The PDK used here is IHP SG13G2 with a modified .lib file: the timing, capacitance and power values were changed, while the .lef, .gds and wire RC files are unchanged. All results below are for the modified .lib, and differ from what the original PDK gives.

[src/rtl/btc_dec_buf_sched_pkg.sv]
// Shared bank-state encodings and defaults for the BTC decoder buffer scheduler.
package btc_dec_buf_sched_pkg;

    typedef enum logic {
        IB_FREE = 1'b0,
        IB_FULL = 1'b1
    } ibank_state_e;

    typedef enum logic [1:0] {
        OB_FREE    = 2'd0,
        OB_WRITING = 2'd1,
        OB_FULL    = 2'd2
    } obank_state_e;

    localparam int IB_SW     = 1;
    localparam int OB_SW     = 2;
    localparam int TAG_W_DEF = 16;

endpackage

[src/rtl/btc_dec_buf_sched_bank_ring.sv]
// Bank ring: per-bank state array, head/tail pointers and occupancy counter.
// Head may rewrite its bank without advancing; tail always advances when it writes.
module btc_bank_ring #(
    parameter int NUM = 2,
    parameter int SW  = 1
) (
    input  logic                    iclk,
    input  logic                    ireset_n,
    input  logic                    iclkena,
    input  logic                    i_hd_we,
    input  logic                    i_hd_adv,
    input  logic [SW-1:0]           i_hd_val,
    input  logic                    i_tl_adv,
    input  logic [SW-1:0]           i_tl_val,
    output logic [$clog2(NUM)-1:0]  o_hd_ptr,
    output logic [$clog2(NUM)-1:0]  o_tl_ptr,
    output logic [SW-1:0]           o_hd_state,
    output logic [SW-1:0]           o_tl_state,
    output logic [$clog2(NUM):0]    o_cnt
);

    localparam int PW = $clog2(NUM);

    logic [SW-1:0] r_state [NUM];
    logic [PW-1:0] r_hd;
    logic [PW-1:0] r_tl;
    logic [PW:0]   r_cnt;

    function automatic logic [PW-1:0] nxt(input logic [PW-1:0] p);
        return (p == PW'(NUM - 1)) ? '0 : p + 1'b1;
    endfunction

    always_ff @(posedge iclk or negedge ireset_n) begin
        if (!ireset_n) begin
            for (int i = 0; i < NUM; i++) r_state[i] <= '0;
            r_hd  <= '0;
            r_tl  <= '0;
            r_cnt <= '0;
        end else if (iclkena) begin
            // Head and tail writes never target the same bank in the same cycle:
            // each requires a different current state of that bank.
            if (i_hd_we)  r_state[r_hd] <= i_hd_val;
            if (i_tl_adv) r_state[r_tl] <= i_tl_val;
            if (i_hd_adv) r_hd <= nxt(r_hd);
            if (i_tl_adv) r_tl <= nxt(r_tl);
            case ({i_hd_adv, i_tl_adv})
                2'b10:   r_cnt <= r_cnt + 1'b1;
                2'b01:   r_cnt <= r_cnt - 1'b1;
                default: r_cnt <= r_cnt;
            endcase
        end
    end

    assign o_hd_ptr   = r_hd;
    assign o_tl_ptr   = r_tl;
    assign o_hd_state = r_state[r_hd];
    assign o_tl_state = r_state[r_tl];
    assign o_cnt      = r_cnt;

endmodule

[src/rtl/btc_dec_buf_sched.sv]
// Ping-pong bank scheduler between sample writer, decoder controller and output reader.
// Input ring: head = writer, tail = decoder. Output ring: head = decoder, tail = reader.
module btc_dec_buf_sched
    import btc_dec_buf_sched_pkg::*;
#(
    parameter int pIBANK_NUM = 2,
    parameter int pOBANK_NUM = 2,
    parameter int pTAG_W     = TAG_W_DEF
) (
    input  logic                          iclk,
    input  logic                          ireset_n,
    input  logic                          iclkena,
    output logic                          owr_rdy,
    output logic [$clog2(pIBANK_NUM)-1:0] owr_bank,
    input  logic                          iwr_done,
    input  logic [pTAG_W-1:0]             iwr_tag,
    output logic                          orbuf_full,
    output logic [$clog2(pIBANK_NUM)-1:0] odec_ibank,
    output logic [$clog2(pOBANK_NUM)-1:0] odec_obank,
    output logic [pTAG_W-1:0]             odec_tag,
    output logic                          owbuf_empty,
    input  logic                          irbuf_rempty,
    output logic                          ord_val,
    output logic [$clog2(pOBANK_NUM)-1:0] ord_bank,
    output logic [pTAG_W-1:0]             ord_tag,
    input  logic                          ird_done,
    output logic                          oerr,
    output logic [$clog2(pIBANK_NUM):0]   oicnt
);

    localparam int IPW = $clog2(pIBANK_NUM);
    localparam int OPW = $clog2(pOBANK_NUM);

    logic [IPW-1:0]   w_wr_ptr;
    logic [IPW-1:0]   w_idec_ptr;
    logic [OPW-1:0]   w_odec_ptr;
    logic [OPW-1:0]   w_rd_ptr;
    logic [IB_SW-1:0] w_ib_hd_state;
    logic [IB_SW-1:0] w_ib_tl_state;
    logic [OB_SW-1:0] w_ob_hd_state;
    logic [OB_SW-1:0] w_ob_tl_state;
    logic [IPW:0]     w_icnt;
    logic [OPW:0]     w_ocnt;

    logic w_wr_rdy;
    logic w_rbuf_full;
    logic w_rd_val;
    logic w_wr_acc;
    logic w_dec_acc;
    logic w_rd_acc;
    logic w_claim;
    logic w_ob_hd_we;
    logic [OB_SW-1:0] w_ob_hd_val;

    logic [pTAG_W-1:0] r_itag [pIBANK_NUM];
    logic [pTAG_W-1:0] r_otag [pOBANK_NUM];
    logic              r_err;

    assign w_wr_rdy    = (w_ib_hd_state == IB_FREE);
    assign w_rbuf_full = (w_ib_tl_state == IB_FULL) && (w_ob_hd_state == OB_WRITING);
    assign w_rd_val    = (w_ob_tl_state == OB_FULL);

    assign w_wr_acc  = iwr_done && w_wr_rdy;
    assign w_dec_acc = irbuf_rempty && w_rbuf_full;
    assign w_rd_acc  = ird_done && w_rd_val;

    // Reserve the output bank one cycle after its input block becomes FULL, so the
    // decoder only ever sees irbuf_full with a destination already owned.
    assign w_claim     = (w_ib_tl_state == IB_FULL) && (w_ob_hd_state == OB_FREE)
                         && (w_ocnt < (OPW+1)'(pOBANK_NUM));
    assign w_ob_hd_we  = w_claim || w_dec_acc;
    assign w_ob_hd_val = w_dec_acc ? OB_FULL : OB_WRITING;

    btc_bank_ring #(
        .NUM (pIBANK_NUM),
        .SW  (IB_SW)
    ) u_iring (
        .iclk       (iclk),
        .ireset_n   (ireset_n),
        .iclkena    (iclkena),
        .i_hd_we    (w_wr_acc),
        .i_hd_adv   (w_wr_acc),
        .i_hd_val   (IB_FULL),
        .i_tl_adv   (w_dec_acc),
        .i_tl_val   (IB_FREE),
        .o_hd_ptr   (w_wr_ptr),
        .o_tl_ptr   (w_idec_ptr),
        .o_hd_state (w_ib_hd_state),
        .o_tl_state (w_ib_tl_state),
        .o_cnt      (w_icnt)
    );

    btc_bank_ring #(
        .NUM (pOBANK_NUM),
        .SW  (OB_SW)
    ) u_oring (
        .iclk       (iclk),
        .ireset_n   (ireset_n),
        .iclkena    (iclkena),
        .i_hd_we    (w_ob_hd_we),
        .i_hd_adv   (w_dec_acc),
        .i_hd_val   (w_ob_hd_val),
        .i_tl_adv   (w_rd_acc),
        .i_tl_val   (OB_FREE),
        .o_hd_ptr   (w_odec_ptr),
        .o_tl_ptr   (w_rd_ptr),
        .o_hd_state (w_ob_hd_state),
        .o_tl_state (w_ob_tl_state),
        .o_cnt      (w_ocnt)
    );

    always_ff @(posedge iclk or negedge ireset_n) begin
        if (!ireset_n) begin
            for (int i = 0; i < pIBANK_NUM; i++) r_itag[i] <= '0;
            for (int i = 0; i < pOBANK_NUM; i++) r_otag[i] <= '0;
            r_err <= 1'b0;
        end else if (iclkena) begin
            if (w_wr_acc)  r_itag[w_wr_ptr]   <= iwr_tag;
            if (w_dec_acc) r_otag[w_odec_ptr] <= r_itag[w_idec_ptr];
            if ((iwr_done && !w_wr_rdy) || (irbuf_rempty && !w_rbuf_full)
                || (ird_done && !w_rd_val))
                r_err <= 1'b1;
        end
    end

    assign owr_rdy     = w_wr_rdy;
    assign owr_bank    = w_wr_ptr;
    assign orbuf_full  = w_rbuf_full;
    assign odec_ibank  = w_idec_ptr;
    assign odec_obank  = w_odec_ptr;
    assign odec_tag    = r_itag[w_idec_ptr];
    assign owbuf_empty = (w_ob_hd_state == OB_WRITING);
    assign ord_val     = w_rd_val;
    assign ord_bank    = w_rd_ptr;
    assign ord_tag     = r_otag[w_rd_ptr];
    assign oerr        = r_err;
    assign oicnt       = w_icnt;

endmodule

[config.mk]
export PLATFORM = ihp-sg13g2
export DESIGN_NAME = btc_dec_buf_sched
export DESIGN_NICKNAME = d
export VERILOG_FILES = /design/src/rtl/btc_dec_buf_sched_pkg.sv /design/src/rtl/btc_dec_buf_sched_bank_ring.sv /design/src/rtl/btc_dec_buf_sched.sv
export SDC_FILE = /design/constraint.sdc
export NUM_CORES = 1
export LEC_CHECK = 0
export BUFFER_PORTS_ARGS = -buffer_cell sg13g2_buf_2
export CORE_MARGIN = 22
export CORE_UTILIZATION = 40
export DETAILED_ROUTE_END_ITERATION = 10
export LIB_FILES = /design/modified/sg13g2_stdcell_typ_1p20V_25C.lib
export SLEW_MARGIN = 20
export SYNTH_ARGS = -nofsm -noshare
export SYNTH_HDL_FRONTEND = slang
export SYNTH_HIERARCHICAL = 1
export SYNTH_SLANG_ARGS = --single-unit
[constraint.sdc]
create_clock -name iclk -period 2.18 [get_ports iclk]
set_clock_uncertainty 0.15 [all_clocks]
set_input_delay 0.109 -clock iclk [delete_from_list [all_inputs] [get_ports iclk]]
set_output_delay 0.109 -clock iclk [all_outputs]
set_load 0.05 [all_outputs]
[ihp-sg13g2_excerpts/config.mk]
# From ihp-sg13g2/config.mk (excerpt)
# A value set with ?= is a default, which the design's own settings replace.
export DONT_USE_CELLS += \
sg13g2_lgcp_1 \
sg13g2_sighold \
sg13g2_slgcp_1 \
sg13g2_dfrbp_2
export MIN_ROUTING_LAYER    ?= Metal2
export MAX_ROUTING_LAYER    ?= Metal5
[ihp-sg13g2_excerpts/tech.lef]
# From ihp-sg13g2/lef/sg13g2_tech.lef (excerpt)
LAYER Metal2
  TYPE ROUTING ;
  DIRECTION VERTICAL ;
  PITCH 0.48 ;
  WIDTH 0.20 ;
END Metal2
LAYER Metal3
  TYPE ROUTING ;
  DIRECTION HORIZONTAL ;
  PITCH 0.42 ;
  WIDTH 0.20 ;
END Metal3
LAYER Metal4
  TYPE ROUTING ;
  DIRECTION VERTICAL ;
  PITCH 0.48 ;
  WIDTH 0.20 ;
END Metal4
LAYER Metal5
  TYPE ROUTING ;
  DIRECTION HORIZONTAL ;
  PITCH 0.42 ;
  WIDTH 0.20 ;
END Metal5
# From ihp-sg13g2/lef/sg13g2_stdcell.lef (excerpt)
SITE CoreSite
  CLASS CORE ;
  SIZE 0.48 BY 3.78 ;
END CoreSite
[ihp-sg13g2_excerpts/setRC.tcl]
# From ihp-sg13g2/setRC.tcl (excerpt)
# kohm/um and pF/um, for estimates until the routed wires are extracted.
set_layer_rc -layer Metal2 -resistance 2.53519E-03 -capacitance 1.69121E-04
set_layer_rc -layer Metal3 -resistance 1.54329E-03 -capacitance 1.82832E-04
set_layer_rc -layer Metal4 -resistance 6.31424E-04 -capacitance 1.66454E-04
set_layer_rc -layer Metal5 -resistance 6.84051E-04 -capacitance 8.57431E-05
set_wire_rc -signal -resistance 2.07259E-03 -capacitance 1.73072E-04
set_wire_rc -clock -resistance 2.48603E-03 -capacitance 1.44812E-04
[ihp-sg13g2_excerpts/modified/cells.lib]
/* Modified .lib (not the original IHP SG13G2 values) */
/* An excerpt, not the whole library; the values are the modified ones that the flow read. Cells:
   for some kinds of gate, the type with the most instances after synthesis (run 1). Some cells of
   the worst setup path after layout (run 1) are included. Delay tables are given for some arcs of
   that path, cut to the rows and columns near its slews and loads. Where several tables fit an
   arc's edges, the slowest sets its delay; tables that set no delay on this path are left out.
   Further tables are examples, with their first few index points only. Other cells, attributes and
   tables are omitted. */
/* /design/modified/sg13g2_stdcell_typ_1p20V_25C.lib (modified) */
library (sg13g2_stdcell_typ_1p20V_25C) {
  delay_model : table_lookup;
  capacitive_load_unit (1,pf);
  leakage_power_unit : "1pW";
  time_unit : "1ns";
  voltage_unit : "1V";
  input_threshold_pct_fall : 50;
  input_threshold_pct_rise : 50;
  nom_voltage : 1.2;
  output_threshold_pct_fall : 50;
  output_threshold_pct_rise : 50;
  slew_lower_threshold_pct_fall : 20;
  slew_lower_threshold_pct_rise : 20;
  slew_upper_threshold_pct_fall : 80;
  slew_upper_threshold_pct_rise : 80;
  power_lut_template (POWER_7x7ds1) {
    variable_1 : input_transition_time;
    variable_2 : total_output_net_capacitance;
  }
  lu_table_template (TIMING_DELAY_7x7ds1) {
    variable_1 : input_net_transition;
    variable_2 : total_output_net_capacitance;
  }
  power_lut_template (passive_POWER_7x1ds1) {
    variable_1 : input_transition_time;
  }
  cell (sg13g2_a22oi_1) {
    area : 10.8486;
    cell_leakage_power : 97.2055;
    pin (Y) {
      direction : "output";
      function : "!((A1*A2)+(B1*B2))";
      timing () {
        related_pin : "A1";
        timing_sense : negative_unate;
        timing_type : combinational;
        cell_rise (TIMING_DELAY_7x7ds1) {
          index_1 ("0.0186, 0.0966, 0.174");
          index_2 ("0.001, 0.0234");
          values ( \
            "0.0351489, 0.120607", \
            "0.0533182, 0.142256", \
            "0.0641228, 0.160276" \
          );
        }
      }
    }
    pin (A1) {
      direction : "input";
      capacitance : 0.00313465;
      rise_capacitance : 0.00311138;
      fall_capacitance : 0.00315792;
    }
    pin (A2) {
      direction : "input";
      capacitance : 0.00312665;
      rise_capacitance : 0.00317853;
      fall_capacitance : 0.00307477;
    }
    pin (B1) {
      direction : "input";
      capacitance : 0.00306825;
      rise_capacitance : 0.0032068;
      fall_capacitance : 0.00292971;
    }
    pin (B2) {
      direction : "input";
      capacitance : 0.00304554;
      rise_capacitance : 0.00310958;
      fall_capacitance : 0.00298152;
    }
  }
  cell (sg13g2_and2_1) {
    area : 9.072;
    cell_leakage_power : 99.0792;
    pin (X) {
      direction : "output";
      function : "(A*B)";
      timing () {
        related_pin : "A";
        timing_sense : positive_unate;
        timing_type : combinational;
        cell_rise (TIMING_DELAY_7x7ds1) {
          index_1 ("0.0186, 0.0966, 0.174");
          index_2 ("0.001, 0.0234");
          values ( \
            "0.0616567, 0.125626", \
            "0.0915931, 0.156468", \
            "0.111238, 0.176881" \
          );
        }
      }
    }
    pin (A) {
      direction : "input";
      capacitance : 0.00277139;
      rise_capacitance : 0.00277336;
      fall_capacitance : 0.00276941;
    }
    pin (B) {
      direction : "input";
      capacitance : 0.00276437;
      rise_capacitance : 0.00282256;
      fall_capacitance : 0.00270619;
    }
  }
  cell (sg13g2_buf_1) {
    area : 7.2576;
    pin (X) {
      direction : "output";
      function : "A";
      timing () {
        related_pin : "A";
        timing_sense : positive_unate;
        timing_type : combinational;
        cell_rise (TIMING_DELAY_7x7ds1) {
          index_1 ("0.0966, 0.174, 0.3294, 0.6408");
          index_2 ("0.0234, 0.039, 0.0648");
          values ( \
            "0.147736, 0.190946, 0.262043", \
            "0.169071, 0.2122, 0.283416", \
            "0.200677, 0.243724, 0.314619", \
            "0.246518, 0.289196, 0.360001" \
          );
        }
      }
    }
    pin (A) {
      direction : "input";
      capacitance : 0.00242183;
      rise_capacitance : 0.00245322;
      fall_capacitance : 0.00239043;
    }
  }
  cell (sg13g2_buf_2) {
    area : 9.072;
    pin (X) {
      direction : "output";
      function : "A";
      timing () {
        related_pin : "A";
        timing_sense : positive_unate;
        timing_type : combinational;
        cell_fall (TIMING_DELAY_7x7ds1) {
          index_1 ("0.0186, 0.0966");
          index_2 ("0.001, 0.0468, 0.078, 0.1296");
          values ( \
            "0.0604372, 0.121342, 0.156129, 0.213033", \
            "0.0963554, 0.158548, 0.193418, 0.250288" \
          );
        }
      }
    }
    pin (A) {
      direction : "input";
      capacitance : 0.00280261;
      rise_capacitance : 0.00284941;
      fall_capacitance : 0.00275581;
    }
  }
  cell (sg13g2_buf_8) {
    area : 23.5872;
    cell_leakage_power : 284.003;
    pin (X) {
      direction : "output";
      function : "A";
    }
    pin (A) {
      direction : "input";
      capacitance : 0.00916538;
      rise_capacitance : 0.00931847;
      fall_capacitance : 0.00901231;
    }
  }
  cell (sg13g2_dfrbpq_1) {
    area : 48.9888;
    cell_leakage_power : 214.417;
    pin (Q) {
      direction : "output";
      function : "IQ";
      timing () {
        related_pin : "CLK";
        timing_sense : non_unate;
        timing_type : rising_edge;
        cell_rise (TIMING_DELAY_7x7ds1) {
          index_1 ("0.0186, 0.0966");
          index_2 ("0.001, 0.0234, 0.039");
          values ( \
            "0.118797, 0.168383, 0.201303", \
            "0.147351, 0.197374, 0.230382" \
          );
        }
      }
    }
    pin (CLK) {
      direction : "input";
      capacitance : 0.00246502;
      rise_capacitance : 0.00264272;
      fall_capacitance : 0.00225769;
      internal_power () {
        rise_power (passive_POWER_7x1ds1) {
          index_1 ("0.0186, 0.0966");
          values ( \
            "0.0143608, 0.0138587" \
          );
        }
      }
    }
    pin (D) {
      direction : "input";
      capacitance : 0.00126346;
      rise_capacitance : 0.00125448;
      fall_capacitance : 0.00127245;
    }
    pin (RESET_B) {
      direction : "input";
      capacitance : 0.00452713;
      rise_capacitance : 0.00453597;
      fall_capacitance : 0.00451976;
    }
    ff (IQ,IQN) {
      clear : "RESET_B'";
      clocked_on : "CLK";
      next_state : "D";
    }
  }
  cell (sg13g2_inv_1) {
    area : 5.4432;
    cell_leakage_power : 27.7214;
    pin (Y) {
      direction : "output";
      function : "!(A)";
      timing () {
        related_pin : "A";
        timing_sense : negative_unate;
        timing_type : combinational;
        cell_rise (TIMING_DELAY_7x7ds1) {
          index_1 ("0.0186, 0.0966, 0.174");
          index_2 ("0.001, 0.0234");
          values ( \
            "0.0127501, 0.0526361", \
            "0.0246967, 0.078975", \
            "0.0306648, 0.0998386" \
          );
        }
      }
    }
    pin (A) {
      direction : "input";
      capacitance : 0.00372769;
      rise_capacitance : 0.00379496;
      fall_capacitance : 0.00366042;
    }
  }
  cell (sg13g2_mux2_1) {
    area : 18.144;
    cell_leakage_power : 93.6088;
    pin (X) {
      direction : "output";
      function : "(!S*A0)+(S*A1)";
      timing () {
        related_pin : "S";
        timing_sense : negative_unate;
        timing_type : combinational;
        when : "(A0 * !A1)";
        cell_fall (TIMING_DELAY_7x7ds1) {
          index_1 ("0.0966, 0.174, 0.3294, 0.6408");
          index_2 ("0.001, 0.0234");
          values ( \
            "0.118674, 0.164218", \
            "0.133354, 0.178816", \
            "0.15441, 0.199936", \
            "0.185208, 0.230751" \
          );
        }
      }
      internal_power () {
        related_pin : "S";
        rise_power (POWER_7x7ds1) {
          index_1 ("0.0186, 0.0966, 0.174");
          index_2 ("0.001, 0.0234");
          values ( \
            "0.010166, 0.0105923", \
            "0.0100637, 0.0104683", \
            "0.0100287, 0.0103541" \
          );
        }
      }
    }
    pin (A0) {
      direction : "input";
      capacitance : 0.00250249;
      rise_capacitance : 0.00254071;
      fall_capacitance : 0.00246427;
    }
    pin (A1) {
      direction : "input";
      capacitance : 0.00259615;
      rise_capacitance : 0.00263421;
      fall_capacitance : 0.00255809;
    }
    pin (S) {
      direction : "input";
      capacitance : 0.00454528;
      rise_capacitance : 0.00458693;
      fall_capacitance : 0.00450363;
    }
  }
  cell (sg13g2_nand2_1) {
    area : 7.2576;
    cell_leakage_power : 55.247;
    pin (Y) {
      direction : "output";
      function : "!(A*B)";
      timing () {
        related_pin : "A";
        timing_sense : negative_unate;
        timing_type : combinational;
        cell_rise (TIMING_DELAY_7x7ds1) {
          index_1 ("0.0186, 0.0966, 0.174");
          index_2 ("0.001, 0.0234");
          values ( \
            "0.0249898, 0.0955463", \
            "0.0480762, 0.142464", \
            "0.0595972, 0.179639" \
          );
        }
      }
    }
    pin (A) {
      direction : "input";
      capacitance : 0.00282821;
      rise_capacitance : 0.00286909;
      fall_capacitance : 0.00278734;
    }
    pin (B) {
      direction : "input";
      capacitance : 0.00291856;
      rise_capacitance : 0.00303411;
      fall_capacitance : 0.002803;
    }
  }
  cell (sg13g2_nor2b_1) {
    area : 9.072;
    cell_leakage_power : 57.3135;
    pin (Y) {
      direction : "output";
      function : "!(A+!B_N)";
      timing () {
        related_pin : "A";
        timing_sense : negative_unate;
        timing_type : combinational;
        cell_rise (TIMING_DELAY_7x7ds1) {
          index_1 ("0.0186, 0.0966, 0.174");
          index_2 ("0.001, 0.0234, 0.039");
          values ( \
            "0.0250786, 0.119342, 0.183362", \
            "0.0413604, 0.144386, 0.208487", \
            "0.0501376, 0.168129, 0.233241" \
          );
        }
      }
    }
    pin (A) {
      direction : "input";
      capacitance : 0.00362512;
      rise_capacitance : 0.00371675;
      fall_capacitance : 0.00353348;
    }
    pin (B_N) {
      direction : "input";
      capacitance : 0.00280975;
      rise_capacitance : 0.0028472;
      fall_capacitance : 0.00277232;
    }
  }
  cell (sg13g2_o21ai_1) {
    area : 9.072;
    cell_leakage_power : 92.4472;
    pin (Y) {
      direction : "output";
      function : "!((A1+A2)*B1)";
      timing () {
        related_pin : "A1";
        timing_sense : negative_unate;
        timing_type : combinational;
        cell_rise (TIMING_DELAY_7x7ds1) {
          index_1 ("0.0186, 0.0966, 0.174");
          index_2 ("0.001, 0.0234");
          values ( \
            "0.0721888, 0.241517", \
            "0.102976, 0.276515", \
            "0.122995, 0.306466" \
          );
        }
      }
    }
    pin (A1) {
      direction : "input";
      capacitance : 0.00421444;
      rise_capacitance : 0.00433023;
      fall_capacitance : 0.00409865;
    }
    pin (A2) {
      direction : "input";
      capacitance : 0.00417575;
      rise_capacitance : 0.00440942;
      fall_capacitance : 0.00394207;
    }
    pin (B1) {
      direction : "input";
      capacitance : 0.00401204;
      rise_capacitance : 0.00412453;
      fall_capacitance : 0.00389955;
    }
  }
  cell (sg13g2_tiehi) {
    area : 7.2576;
    cell_leakage_power : 29.033;
    pin (L_HI) {
      direction : "output";
      function : "1";
    }
  }
  cell (sg13g2_xnor2_1) {
    area : 14.5152;
    cell_leakage_power : 87.6452;
    pin (Y) {
      direction : "output";
      function : "!(A^B)";
      timing () {
        related_pin : "A";
        timing_sense : non_unate;
        timing_type : combinational;
        cell_rise (TIMING_DELAY_7x7ds1) {
          index_1 ("0.0186, 0.0966");
          index_2 ("0.001, 0.0234, 0.039");
          values ( \
            "0.0462367, 0.158453, 0.234895", \
            "0.0696471, 0.185796, 0.262547" \
          );
        }
      }
      internal_power () {
        related_pin : "B";
        rise_power (POWER_7x7ds1) {
          index_1 ("0.0186, 0.0966");
          index_2 ("0.001, 0.0234");
          values ( \
            "0.0134434, 0.0133875", \
            "0.0128735, 0.01314" \
          );
        }
      }
    }
    pin (A) {
      direction : "input";
      capacitance : 0.00680237;
      rise_capacitance : 0.00684253;
      fall_capacitance : 0.00676221;
    }
    pin (B) {
      direction : "input";
      capacitance : 0.00615686;
      rise_capacitance : 0.00618263;
      fall_capacitance : 0.00613108;
    }
  }
}
Results with the modified .lib:
Use of the excerpt's cells after synthesis (run 1)
{ "synth_cells_by_type": {"columns": ["cell_type", "n", "area_um2"], "rows": [
  ["mux2_1", 92, 1669.2],
  ["dfrbpq_1", 79, 3870.1],
  ["inv_1", 12, 65.3],
  ["nor2b_1", 11, 99.8],
  ["o21ai_1", 9, 81.6],
  ["nand2_1", 9, 65.3],
  ["xnor2_1", 8, 116.1],
  ["and2_1", 8, 72.6],
  ["a22oi_1", 5, 54.2],
  ["buf_8", 3, 70.8],
  ["buf_2", 3, 27.2],
  ["buf_1", 3, 21.8],
  ["tiehi", 1, 7.3],
  ["other types (16)", 38, 555.2],
  ["total", 281, 6776.6]
]} }

Slew, load and delay along the final worst setup path (run 1)
Loads are pin plus wire capacitance. Wire resistance can move a delay away from a plain table lookup.
{ "layout_launch": {"path_type": "register to output", "launch_clock_arrival_ns": 0.3342} }
{ "layout_arcs": {"columns": ["cell_type", "pins", "edges", "wire_delay_in_ns", "in_slew_ns", "load_pF", "cell_delay_ns"], "rows": [
  ["dfrbpq_1", "CLK -> Q", "rise -> rise", 0.0000, 0.0336, 0.0339, 0.1959],
  ["buf_1", "A -> X", "rise -> rise", 0.0001, 0.1087, 0.0584, 0.2473],
  ["buf_1", "A -> X", "rise -> rise", 0.0003, 0.2392, 0.0294, 0.1985],
  ["buf_1", "A -> X", "rise -> rise", 0.0008, 0.1257, 0.0529, 0.2364],
  ["mux2_1", "S -> X", "rise -> fall", 0.0015, 0.2178, 0.0047, 0.1468],
  ["buf_2", "A -> X", "fall -> fall", 0.0000, 0.0270, 0.0564, 0.1354]
]} }
{ "layout_capture": {"arrival_time_ns": 1.4983, "t_required_ns": 1.9210, "path_slack_ns": 0.4227} }

Results with the modified .lib:
==> results of run 1 <==
[through the flow]
step / util, % / cells
4_1_cts: 49.24 / 409
6_report: 49.24 / 409
3_3_place_gp: 44.61 / 368
2_1_floorplan: - / 285
5_1_grt: 49.24 / 409
3_5_place_dp: 44.61 / 368
[worst register-to-register path, stage by stage, from the launching register on]
cell,delay (ns)
dfrbpq_1,0.19
buf_1,0.14
mux2_1,0.15
nand3b_1,0.27
inv_1,0.09
and2_1,0.13
nand2_1,0.06
dlygate4sd3_1,0.39
xnor2_1,0.07
[registers in the layout, summed over array words and instances, names as in the netlist]
register,cells
u_iring/o_cnt,2
u_oring/o_cnt,2
u_oring/o_tl_ptr,1
r_otag,32
oerr,1
u_iring/r_state,2
u_oring/r_state,4
u_iring/o_tl_ptr,1
u_oring/o_hd_ptr,1
r_itag,32
u_iring/o_hd_ptr,1
[routing by layer]
metal	GRT usage, %	share of wire (%)
Metal3	9.381	46
Metal5	0	0
Metal2	13.09	53
Metal4	0	0.39
[placed cells by master (no fill, tap or decap), drive strengths merged]
| cell | Yosys | routed |
|---|---|---|
| buf | 11 | 112 |
| mux2 | 106 | 106 |
| dfrbpq | 79 | 79 |
| dlygate4sd3 | 0 | 23 |
| inv | 12 | 12 |
| nor2b | 12 | 12 |
| nand2 | 11 | 11 |
| o21ai | 9 | 9 |
| and2 | 9 | 9 |
| xnor2 | 8 | 8 |
| a22oi | 5 | 5 |
| tielo | 1 | 5 |
| nor3 | 5 | 5 |
| nor2 | 3 | 3 |
| a21oi | 2 | 2 |
| a221oi | 2 | 2 |
| nand3b | 1 | 1 |
| nand2b | 1 | 1 |
| and3 | 1 | 1 |
| nor4 | 1 | 1 |
| tiehi | 1 | 1 |
| nand3 | 1 | 1 |
[worst max path at each step]
| stage | start | end | slack [ns] |
|---|---|---|---|
| after floorplan | u_oring/o_hd_ptr | u_iring/o_cnt[0] | 0.69 |
| after global placement | u_oring/o_hd_ptr | r_otag[8] | 0.61 |
| after detailed placement | u_oring/o_hd_ptr | u_iring/o_cnt[0] | 0.51 |
| after CTS | u_oring/o_tl_ptr | ord_tag[0] | 0.37 |
| after global routing | u_oring/o_tl_ptr | ord_tag[0] | 0.28 |
| final | u_oring/o_tl_ptr | ord_tag[4] | 0.42 |
[cells by family after synthesis]
kind of cell | after synthesis
multiplexers | 106
flip-flops | 79
AND/OR/NAND/NOR | 45
buffers and inverters | 23
AO/OA/AOI/OAI | 18
XOR/XNOR | 8
other | 2
[cell usage after synthesis]
| master | number | area share (%) |
|---|---|---|
| mux2_1 | 92 | 25 |
| dfrbpq_1 | 79 | 57 |
| mux2_2 | 14 | 4.1 |
| inv_1 | 12 | 0.96 |
| nor2b_1 | 11 | 1.5 |
| nand2_1 | 9 | 0.96 |
| o21ai_1 | 9 | 1.2 |
| and2_1 | 8 | 1.1 |
| xnor2_1 | 8 | 1.7 |
| a22oi_1 | 5 | 0.80 |
| buf_1 | 3 | 0.32 |
| buf_2 | 3 | 0.40 |
| buf_8 | 3 | 1.0 |
| nor2_1 | 3 | 0.32 |
| nor3_1 | 3 | 0.40 |
| a21oi_1 | 2 | 0.27 |
| a221oi_1 | 2 | 0.43 |
| buf_4 | 2 | 0.43 |
| nand2_2 | 2 | 0.32 |
| nor3_2 | 2 | 0.48 |
| and2_2 | 1 | 0.16 |
| and3_1 | 1 | 0.19 |
| nand2b_1 | 1 | 0.13 |
| nand3_1 | 1 | 0.13 |
| nand3b_1 | 1 | 0.19 |
| nor2b_2 | 1 | 0.19 |
| nor4_2 | 1 | 0.32 |
| tiehi | 1 | 0.11 |
| tielo | 1 | 0.11 |
[repair_timing]
action / in CTS / in global routing
hold buffers: 23 / 0
resized for setup: 0 / 0
endpoints found under the hold margin: 54 / 0
[power by group through the flow]
stage	combinational, µW	sequential, µW	clock, µW
after floorplan	2150	4070	0
after global placement	3010	4060	0
after detailed placement	3030	4070	0
after CTS	3090	4040	1280
after global routing	3230	4090	1350
final	3040	4030	1260
[area by class of cell]
type | instances | area (µm²) | area share (%)
tie cells | 6 | 43.55 | 0.5290
inverters | 12 | 65.32 | 0.7935
clock buffers | 18 | 399.2 | 4.849
repair buffers | 117 | 1176 | 14.28
multi-input cells | 177 | 2678 | 32.53
flip-flops and latches | 79 | 3870 | 47.01
==> metrics.cfg, run 1 <==
[routing]
drc_errors=0
wl_metal3_mm=5.530
drt-total-wl_mm=11.90
first_pass_iters=4
wl_metal2_mm=6.327
drt-vias-per-instance=5.807
drt-wirelength-per-cell_um=29.11
drtIter0Drc=70
ant_nets=0
num_vias=2375
metal4_length_um=46

[cells_and_area]
layout.nets=432
drive_gt1_share_pct=25.18
fin_area_um2=8232
antenna_cells=0
fillerInstances=911
area_growth_pct=21.47

[setup_path]
critical_path.cell_chain=buf_1 -> buf_1 -> buf_1 -> mux2_1 -> buf_2
reg2reg_depth=8
crit_path_max_incr_delay_ns=0.25
arrival_ns=1.50
crit_type=reg2out
crit_slowest_cell=buf_1
r2r_start=u_oring/o_hd_ptr
cpLargestDelayFamily=buffers and inverters
r2r_slack_ns=0.46
end_kind=output port
cp.depth=5
path_common_cell=buf_1
reg2reg_to=u_oring/o_hd_ptr
timing.critical_path.buf_inv=4
worstPathRequired_ns=1.92
critPathMaxFanout=8
cp-start-kind=flip-flop

[sta]
fin_crit_sh_pct=80.61
holdWs_ns=0.06888
timing.final.hold_violations=0
drv_fanout=1
fin_ws_ns=0.4227
rsz0062_at_grt=no
slew_headroom_pct=88.24
max_freq_mhz=569.1
post-route-min-period_ns=1.757
worstMarginPinSlew_ns=0.2948
drv_slew=0
tns_ns=0
setup_viol=0

[pwr]
power.density_nw_per_um2=1013
clock_power_share_pct=15.2
comb_power_share_pct=36.5
seqPwrFrac_pct=48.4
internal_power_uw=6192
swShare_pct=25.74
ir_drop_mv=8.144
cellLeakagePower_uw=0.2873
totalPowerFinal_uw=8338
power.switching_uw=2146

[yosys]
synth_comb_area_leader=multiplexers
ys_seq_area_share_pct=57.11
synth_xor_area_share_pct=1.714
synth_seq_cells=79
synth-compound-area-share_pct=2.701
synthSimpleGateAreaFrac_pct=6.346
yosysWarnings=5
syn_area_per_cell_um2=24.12
syn_area_um2=6777
synth_cells=281
synth_cell_type_count=29
synth_mux_area_share_pct=28.76

[die]
die_area_um2=30330
core_area_um2=16720
die_x_um=174.2
initial_utilization_pct=40.54
io-pin-count=65
fp.dieH_um=174.2
taps=0
num_rows=34

[hold_path]
hold-path-endpoint=u_oring/o_cnt[1]
min_path_cells=1
hold_path_class=reg2reg
hold_start=u_oring/o_cnt[1]

[placed_design]
place_area_um2=7457
place_hpwl_mm=9.054
place_congestion=0.5255
pre_cts_ws_ns=0.5148
port_buffers=64

[global_routing]
grt_use_total_pct=5.517
grt_pass1_vias=2748
antenna_found_initial=0
grt_max_degree=17
grt_pass1_wl_mm=18.58
overflow=0

[status]
outcome=finished, violations left
violations=max-fanout violations

[clock_network]
cts.sinks=79
cts_buffers=17
cts_setup_buffers=0
clk_pin_slew_ns=0.03
clk_path_buf_depth=2
h-tree-depth=4
clkLatencyLatePin_ns=0.34
root_buffer=buf_4
cts_tree=built

[job]
drv_cap=0

No activity file was read; power rests on OpenSTA's default activity.
==> run 2, diff against run 1 <==
==> constraint.sdc (replaced) <==
create_clock -name iclk -period 1.81 [get_ports iclk]
set_clock_uncertainty 0.15 [all_clocks]
set_input_delay 0.0905 -clock iclk [delete_from_list [all_inputs] [get_ports iclk]]
set_output_delay 0.0905 -clock iclk [all_outputs]
set_load 0.05 [all_outputs]
Results with the modified .lib:
==> run 2 against run 1 <==
Critical path type is now reg2reg. Sequential power grew 21%. The run still ends with max-fanout violations unresolved. Final cell count increased by 0.49%. Largest power group unchanged. Sequential share of layout area decreased by 0.25 points.
==> metrics.cfg, run 2 (synthesis results as in run 1) <==
[global_routing]
grt_pass1_wl_mm=18.99  ; was 18.58 mm
globalRoutemetal2Util_pct=14.26  ; was 13.09%
grt_use_total_pct=5.653  ; was 5.517%
grt_pass1_vias=2789  ; was 2748
antenna_found_initial=0  ; unchanged
grtUsagemetal3_pct=8.973  ; was 9.381%
top_usage_layer=Metal2  ; unchanged
grtUsagemetal4_pct=0  ; unchanged
overflow=0  ; unchanged
grt_max_degree=17  ; unchanged

[sta]
drv_fanout=1  ; unchanged
max_freq_mhz=630.3
setup_viol=0  ; unchanged
slew_headroom_pct=87.16  ; was 88.24%
post-route-min-period_ns=1.587
fin_crit_sh_pct=87.66
rsz0062_at_grt=no  ; unchanged
worstMarginPinSlew_ns=0.3220  ; was 0.2948 ns
drv_slew=0  ; unchanged
tns_ns=0  ; unchanged
holdWs_ns=0.06416  ; was 0.06888 ns
timing.final.hold_violations=0  ; unchanged

[clock_network]
cts-resized-gates=0  ; unchanged
cts_buffers=17  ; unchanged
cts_tree=built  ; unchanged
root_buffer=buf_4  ; unchanged
cts.sinks=79  ; unchanged
h-tree-depth=4  ; unchanged
clk_pin_slew_ns=0.03  ; about the same
clk_path_buf_depth=2  ; unchanged
cts_setup_buffers=0  ; unchanged
clkLatencyLatePin_ns=0.33  ; was 0.34 ns
ctsHoldBuffers=24  ; was 23

[die]
die_x_um=174.2  ; unchanged
io-pin-count=65  ; unchanged
core_area_um2=16720  ; unchanged
die_area_um2=30330  ; unchanged
fp.dieH_um=174.2  ; unchanged
num_rows=34  ; unchanged
taps=0  ; unchanged
initial_utilization_pct=40.54  ; unchanged

[pwr]
power.density_nw_per_um2=1217  ; was 1013 nW/µm²
ir_drop_mv=10.58  ; was 8.144 mV
cellLeakagePower_uw=0.2863  ; was 0.2873 µW

[routing]
metal4_length_um=86  ; was 46 µm
ant_nets=0  ; unchanged
num_vias=2435  ; was 2375
wl_metal3_mm=5.334  ; was 5.530 mm
drc_errors=0  ; unchanged
drt-total-wl_mm=12.12  ; was 11.90 mm
drtIter0Drc=114  ; was 70
drt-wirelength-per-cell_um=29.49  ; was 29.11 µm
wl_metal2_mm=6.700  ; was 6.327 mm
first_pass_iters=4  ; unchanged
drt-vias-per-instance=5.925  ; was 5.807

[setup_path]
end_kind=flip-flop  ; was output port
worstPathRequired_ns=1.91  ; was 1.92 ns
r2r_start=u_iring/o_hd_ptr  ; was u_oring/o_hd_ptr
cp-start-kind=flip-flop  ; unchanged
reg2reg_depth=6  ; was 8
arrival_ns=1.68  ; was 1.50 ns
reg2reg_to=r_itag[3]  ; was u_oring/o_hd_ptr
r2r_slack_ns=0.22  ; was 0.46 ns
critPathMaxFanout=8  ; unchanged
crit_type=reg2reg  ; was reg2out

[status]
outcome=finished, violations left  ; unchanged
violations=max-fanout violations  ; unchanged

[hold_path]
hold_start=u_iring/o_cnt[1]  ; was u_oring/o_cnt[1]
hold_path_class=reg2reg  ; unchanged
min_path_cells=1  ; unchanged
hold-path-endpoint=u_iring/o_cnt[1]  ; was u_oring/o_cnt[1]

[cells_and_area]
final_cell_mix=mux2_1 (92), dfrbpq_1 (79), buf_2 (67), buf_1 (28), dlygate4sd3_1 (24)  ; was mux2_1 (92), dfrbpq_1 (79), buf_2 (65), buf_1 (30), dlygate4sd3_1 (23)
layout.nets=434  ; was 432
fin_cells=411  ; was 409
area_growth_pct=22.12  ; was 21.47%
final_common_cell=mux2_1  ; unchanged
fin_area_um2=8275  ; was 8232 µm²
drive_gt1_share_pct=25.79  ; was 25.18%
reg_top3=r_itag (32), r_otag (32), u_oring/r_state (4)  ; unchanged
antenna_cells=0  ; unchanged
final_util_pct=49.50  ; was 49.24%

[placed_design]
place_congestion=0.5217  ; was 0.5255
port_buffers=64  ; unchanged
place_area_um2=7484  ; was 7457 µm²
dp.cells=369  ; was 368
place_hpwl_mm=9.449  ; was 9.054 mm

[job]
drv_cap=0  ; unchanged

[run 2: cell types whose count changed in the layout (fill, tap and decap cells not counted)]
| cell | delta |
|---|---|
| buf_1 | -2 |
| buf_2 | +2 |
| buf_8 | +1 |
| dlygate4sd3_1 | +1 |
[run 2: how the worst max path moves through the flow]
| stage | from | endpoint |
|---|---|---|
| after floorplan | u_oring/o_hd_ptr | u_iring/o_cnt[0] |
| after global placement | u_iring/o_tl_ptr | r_otag[25] |
| after detailed placement | u_iring/o_tl_ptr | u_iring/o_cnt[0] |
| after CTS | u_iring/o_hd_ptr | r_itag[3] |
| after global routing | u_iring/o_hd_ptr | r_itag[3] |
| final | u_iring/o_hd_ptr | r_itag[3] |
[run 2: where the power goes]
group | total [µW] | switching [µW] | internal, µW
sequential | 4870 | 322 | 4550
clock | 1510 | 414 | 1100
combinational | 3690 | 1850 | 1830
[run 2: through the flow]
step	total power (µW)	setup WS, ns
floorplan	7493	0.3197
global placement	8529	0.3713
detailed placement	8581	0.2908
CTS	10170	0.2243
global route	10470	0.1419
finish	10070	0.2234
[run 2: critical path, stage by stage (launching register included)]
cell	delay, ns
dfrbpq_1	0.20
nand2_1	0.07
o21ai_1	0.15
nor2b_1	0.19
and3_1	0.25
mux2_1	0.13
dlygate4sd3_1	0.36
[run 2: metal layers]
metal	part of all wire [%]	vias up
Metal5	0	-
Metal4	0.71	0
Metal3	44	19
Metal2	55	1113
Metal1	-	1303
[run 2: final cells by class]
cell class / count / area, µm²
clock buffer: 18 / 399.2
tie: 6 / 43.55
timing repair buffer: 119 / 1219
inverter: 12 / 65.32
multi-input combinational: 177 / 2678
fill: 914 / 8442
sequential: 79 / 3870
==> run 3, diff against run 2 <==
--- a/config.mk
+++ b/config.mk
@@ -5,6 +5,7 @@
 export SDC_FILE = /design/constraint.sdc
 export NUM_CORES = 1
 export LEC_CHECK = 0
+export ABC_AREA = 1
 export BUFFER_PORTS_ARGS = -buffer_cell sg13g2_buf_2
 export CORE_MARGIN = 22
 export CORE_UTILIZATION = 40
Results with the modified .lib:
==> run 3 against run 2 <==
The flow still finishes with violations (max-fanout violations). Largest cell class unchanged. Non-clock buffer count is 11 higher. Sequential cell count unchanged. Largest power group unchanged. Synthesized cell count grew 61%.
==> metrics.cfg, run 3 <==
[hold_path]
hold_start=r_otag[23]  ; was u_iring/o_cnt[1]
hold_path_class=reg2reg  ; unchanged
hold-path-endpoint=r_otag[23]  ; was u_iring/o_cnt[1]
min_path_cells=2  ; was 1

[global_routing]
grt_pass1_wl_mm=22.36  ; was 18.99 mm
grt_use_total_pct=6.224  ; was 5.653%
grt_max_degree=17  ; unchanged
antenna_found_initial=0  ; unchanged
overflow=0  ; unchanged
grt_pass1_vias=3604  ; was 2789

[yosys]
synth.most_common_cell=a21oi_1  ; was mux2_1
synth_cells=452  ; was 281
syn_area_per_cell_um2=15.94  ; was 24.12 µm²
yosysWarnings=5  ; unchanged
synth.area.top_cells=dfrbpq_1 (54%), a21oi_1 (18%), nor2_1 (5.8%)  ; was dfrbpq_1 (57%), mux2_1 (25%), mux2_2 (4.1%)
synth_cell_type_count=27  ; was 29
ys.flop_type=dfrbpq_1  ; unchanged
synth_seq_cells=79  ; unchanged
ys_seq_area_share_pct=53.73  ; was 57.11%
synth_top_area_share_pct=53.73  ; was 57.11%
synthTopCellsByCount=a21oi_1 (140), dfrbpq_1 (79), inv_1 (74)  ; was mux2_1 (92), dfrbpq_1 (79), mux2_2 (14)
yosysTopAreaCell=dfrbpq_1  ; unchanged
syn_area_um2=7203  ; was 6777 µm²

[die]
die_x_um=178.2  ; was 174.2 µm
num_rows=35  ; was 34
io-pin-count=65  ; unchanged
initial_utilization_pct=40.66  ; was 40.54%
fp.dieH_um=178.2  ; was 174.2 µm
core_area_um2=17720  ; was 16720 µm²
die_area_um2=31750  ; was 30330 µm²
taps=0  ; unchanged

[cells_and_area]
drive_gt1_share_pct=18.46  ; was 25.79%
fin_cells=585  ; was 411
layout.nets=608  ; was 434
final_common_cell=a21oi_1  ; was mux2_1
multi_input_area_um2=2622  ; was 2678 µm²
fillerInstances=1051  ; was 914
seq_area_um2=3870  ; unchanged
antenna_cells=0  ; unchanged
final_util_pct=48.87  ; was 49.50%
final_cell_mix=a21oi_1 (140), dfrbpq_1 (79), inv_1 (74), buf_2 (68), nor2_1 (58)  ; was mux2_1 (92), dfrbpq_1 (79), buf_2 (67), buf_1 (28), dlygate4sd3_1 (24)
area_growth_pct=20.20  ; was 22.12%
reg_top3=r_itag (32), r_otag (32), u_oring/r_state (4)  ; unchanged
fin_area_um2=8658  ; was 8275 µm²

[clock_network]
h-tree-depth=4  ; unchanged
root_buffer=buf_4  ; unchanged
clk_pin_slew_ns=0.03  ; about the same
clkLatencyLatePin_ns=0.33  ; about the same
cts-resized-gates=0  ; unchanged
clk_path_buf_depth=2  ; unchanged
cts_buffers=17  ; unchanged
cts.sinks=79  ; unchanged
cts_tree=built  ; unchanged

[setup_path]
reg2reg_to=u_oring/o_cnt[0]  ; was r_itag[3]
critPathMaxFanout=8  ; unchanged
reg2reg_depth=10  ; was 6
r2r_slack_ns=0.49  ; was 0.22 ns
r2r_start=u_oring/o_hd_ptr  ; was u_iring/o_hd_ptr
cp-start-kind=flip-flop  ; unchanged
end_kind=output port  ; was flip-flop
crit_type=reg2out  ; was reg2reg
arrival_ns=1.39  ; was 1.68 ns
worstPathRequired_ns=1.57  ; was 1.91 ns

[routing]
wl_metal3_mm=5.882  ; was 5.334 mm
drt-vias-per-instance=5.738  ; was 5.925
ant_nets=0  ; unchanged
wl_metal2_mm=7.505  ; was 6.700 mm
drtIter0Drc=196  ; was 114
metal4_length_um=403  ; was 86 µm
drt-total-wl_mm=13.79  ; was 12.12 mm
first_pass_iters=4  ; unchanged
drt-wirelength-per-cell_um=23.58  ; was 29.49 µm
drc_errors=0  ; unchanged
num_vias=3357  ; was 2435

[sta]
drv_slew=0  ; unchanged
setup_viol=0  ; unchanged
tns_ns=0  ; unchanged
max_freq_mhz=613.1  ; was 630.3 MHz
slew_headroom_pct=89.20  ; was 87.16%
worstMarginPinSlew_ns=0.2707  ; was 0.3220 ns
drv_fanout=1  ; unchanged
rsz0062_at_grt=no  ; unchanged
post-route-min-period_ns=1.631  ; was 1.587 ns
fin_crit_sh_pct=90.11  ; was 87.66%
timing.final.hold_violations=0  ; unchanged

[pwr]
cellLeakagePower_uw=0.3027  ; was 0.2863 µW
power.density_nw_per_um2=1210  ; was 1217 nW/µm²
ir_drop_mv=10.31  ; was 10.58 mV

[job]
drv_cap=0  ; unchanged

[placed_design]
port_buffers=64  ; unchanged
dp.cells=545  ; was 369
place_congestion=0.4867  ; was 0.5217
place_hpwl_mm=10.75  ; was 9.449 mm
place_area_um2=7900  ; was 7484 µm²

[status]
outcome=finished, violations left  ; unchanged
violations=max-fanout violations  ; unchanged

## run 3: area by class of cell
cell class,count,area share [%]
flip-flops and latches,79,44.70
inverters,78,5.113
clock buffers,18,4.610
multi-input cells,272,30.28
tie cells,8,0.6706
repair buffers,130,14.63
## run 3: cell families (layout without fill, tap and decap cells)
kind of cell | after synthesis | after routing | share of synthesized area [%]
AOI/OAI and AO/OA | 146 | 146 | 18.74
xor gates and xnor gates | 5 | 5 | 1.008
buffers and inverters | 99 | 226 | 9.673
DFF | 79 | 79 | 53.73
muxes | 16 | 16 | 4.030
other | 2 | 8 | 0.2015
and+or+nand+nor | 105 | 105 | 12.62
## run 3: metrics by stage
| stage | total power, µW | setup slack (ns) | hold slack (ns) |
|---|---|---|---|
| floorplan | 7692 | 0.3421 | 0.01163 |
| global placement | 8905 | 0.5199 | 0.04199 |
| detailed placement | 8978 | 0.4932 | 0.04265 |
| CTS | 10560 | 0.1508 | 0.05039 |
| global route | 10970 | 0.06120 | 0.06269 |
| finish | 10480 | 0.1790 | 0.04936 |
## run 3: power breakdown
group	switching, µW	total, µW	internal [µW]
Sequential	323	4870	4550
Combinational	2470	4090	1620
Clock	422	1520	1100
Total	3210	10500	7270
## run 3: worst max-delay path by stage
stage	start	depth (start not counted)	to	slack, ns
5_1_grt	u_iring/o_tl_ptr	7	odec_tag[7]	0.06
3_3_place_gp	u_iring/o_tl_ptr	7	odec_tag[11]	0.52
6_report	u_iring/o_tl_ptr	7	odec_tag[9]	0.18
3_5_place_dp	u_oring/o_hd_ptr	10	u_oring/o_cnt[0]	0.49
2_1_floorplan	u_oring/o_hd_ptr	12	u_oring/r_state[0]	0.34
4_1_cts	u_iring/o_tl_ptr	7	odec_tag[9]	0.15
## run 3: metal layers
layer	share of wire, %	global-route usage, %	vias to the layer above
Metal3	43	9.484	58
Metal1	-	-	1787
Metal2	54	16.21	1510
Metal4	2.9	0	2
Metal5	0.014	0	-
## run 3: critical path, stage by stage, from the launching register on
cell      delay [ns]
dfrbpq_1        0.15
buf_1           0.16
buf_1           0.21
buf_1           0.21
nor2b_1         0.04
a21oi_1         0.11
inv_1           0.03
buf_2           0.13
## run 3: repair_timing
item,in CTS,in global routing
setup buffers,0,0
hold buffers,22,0
hold endpoints to repair,75,0
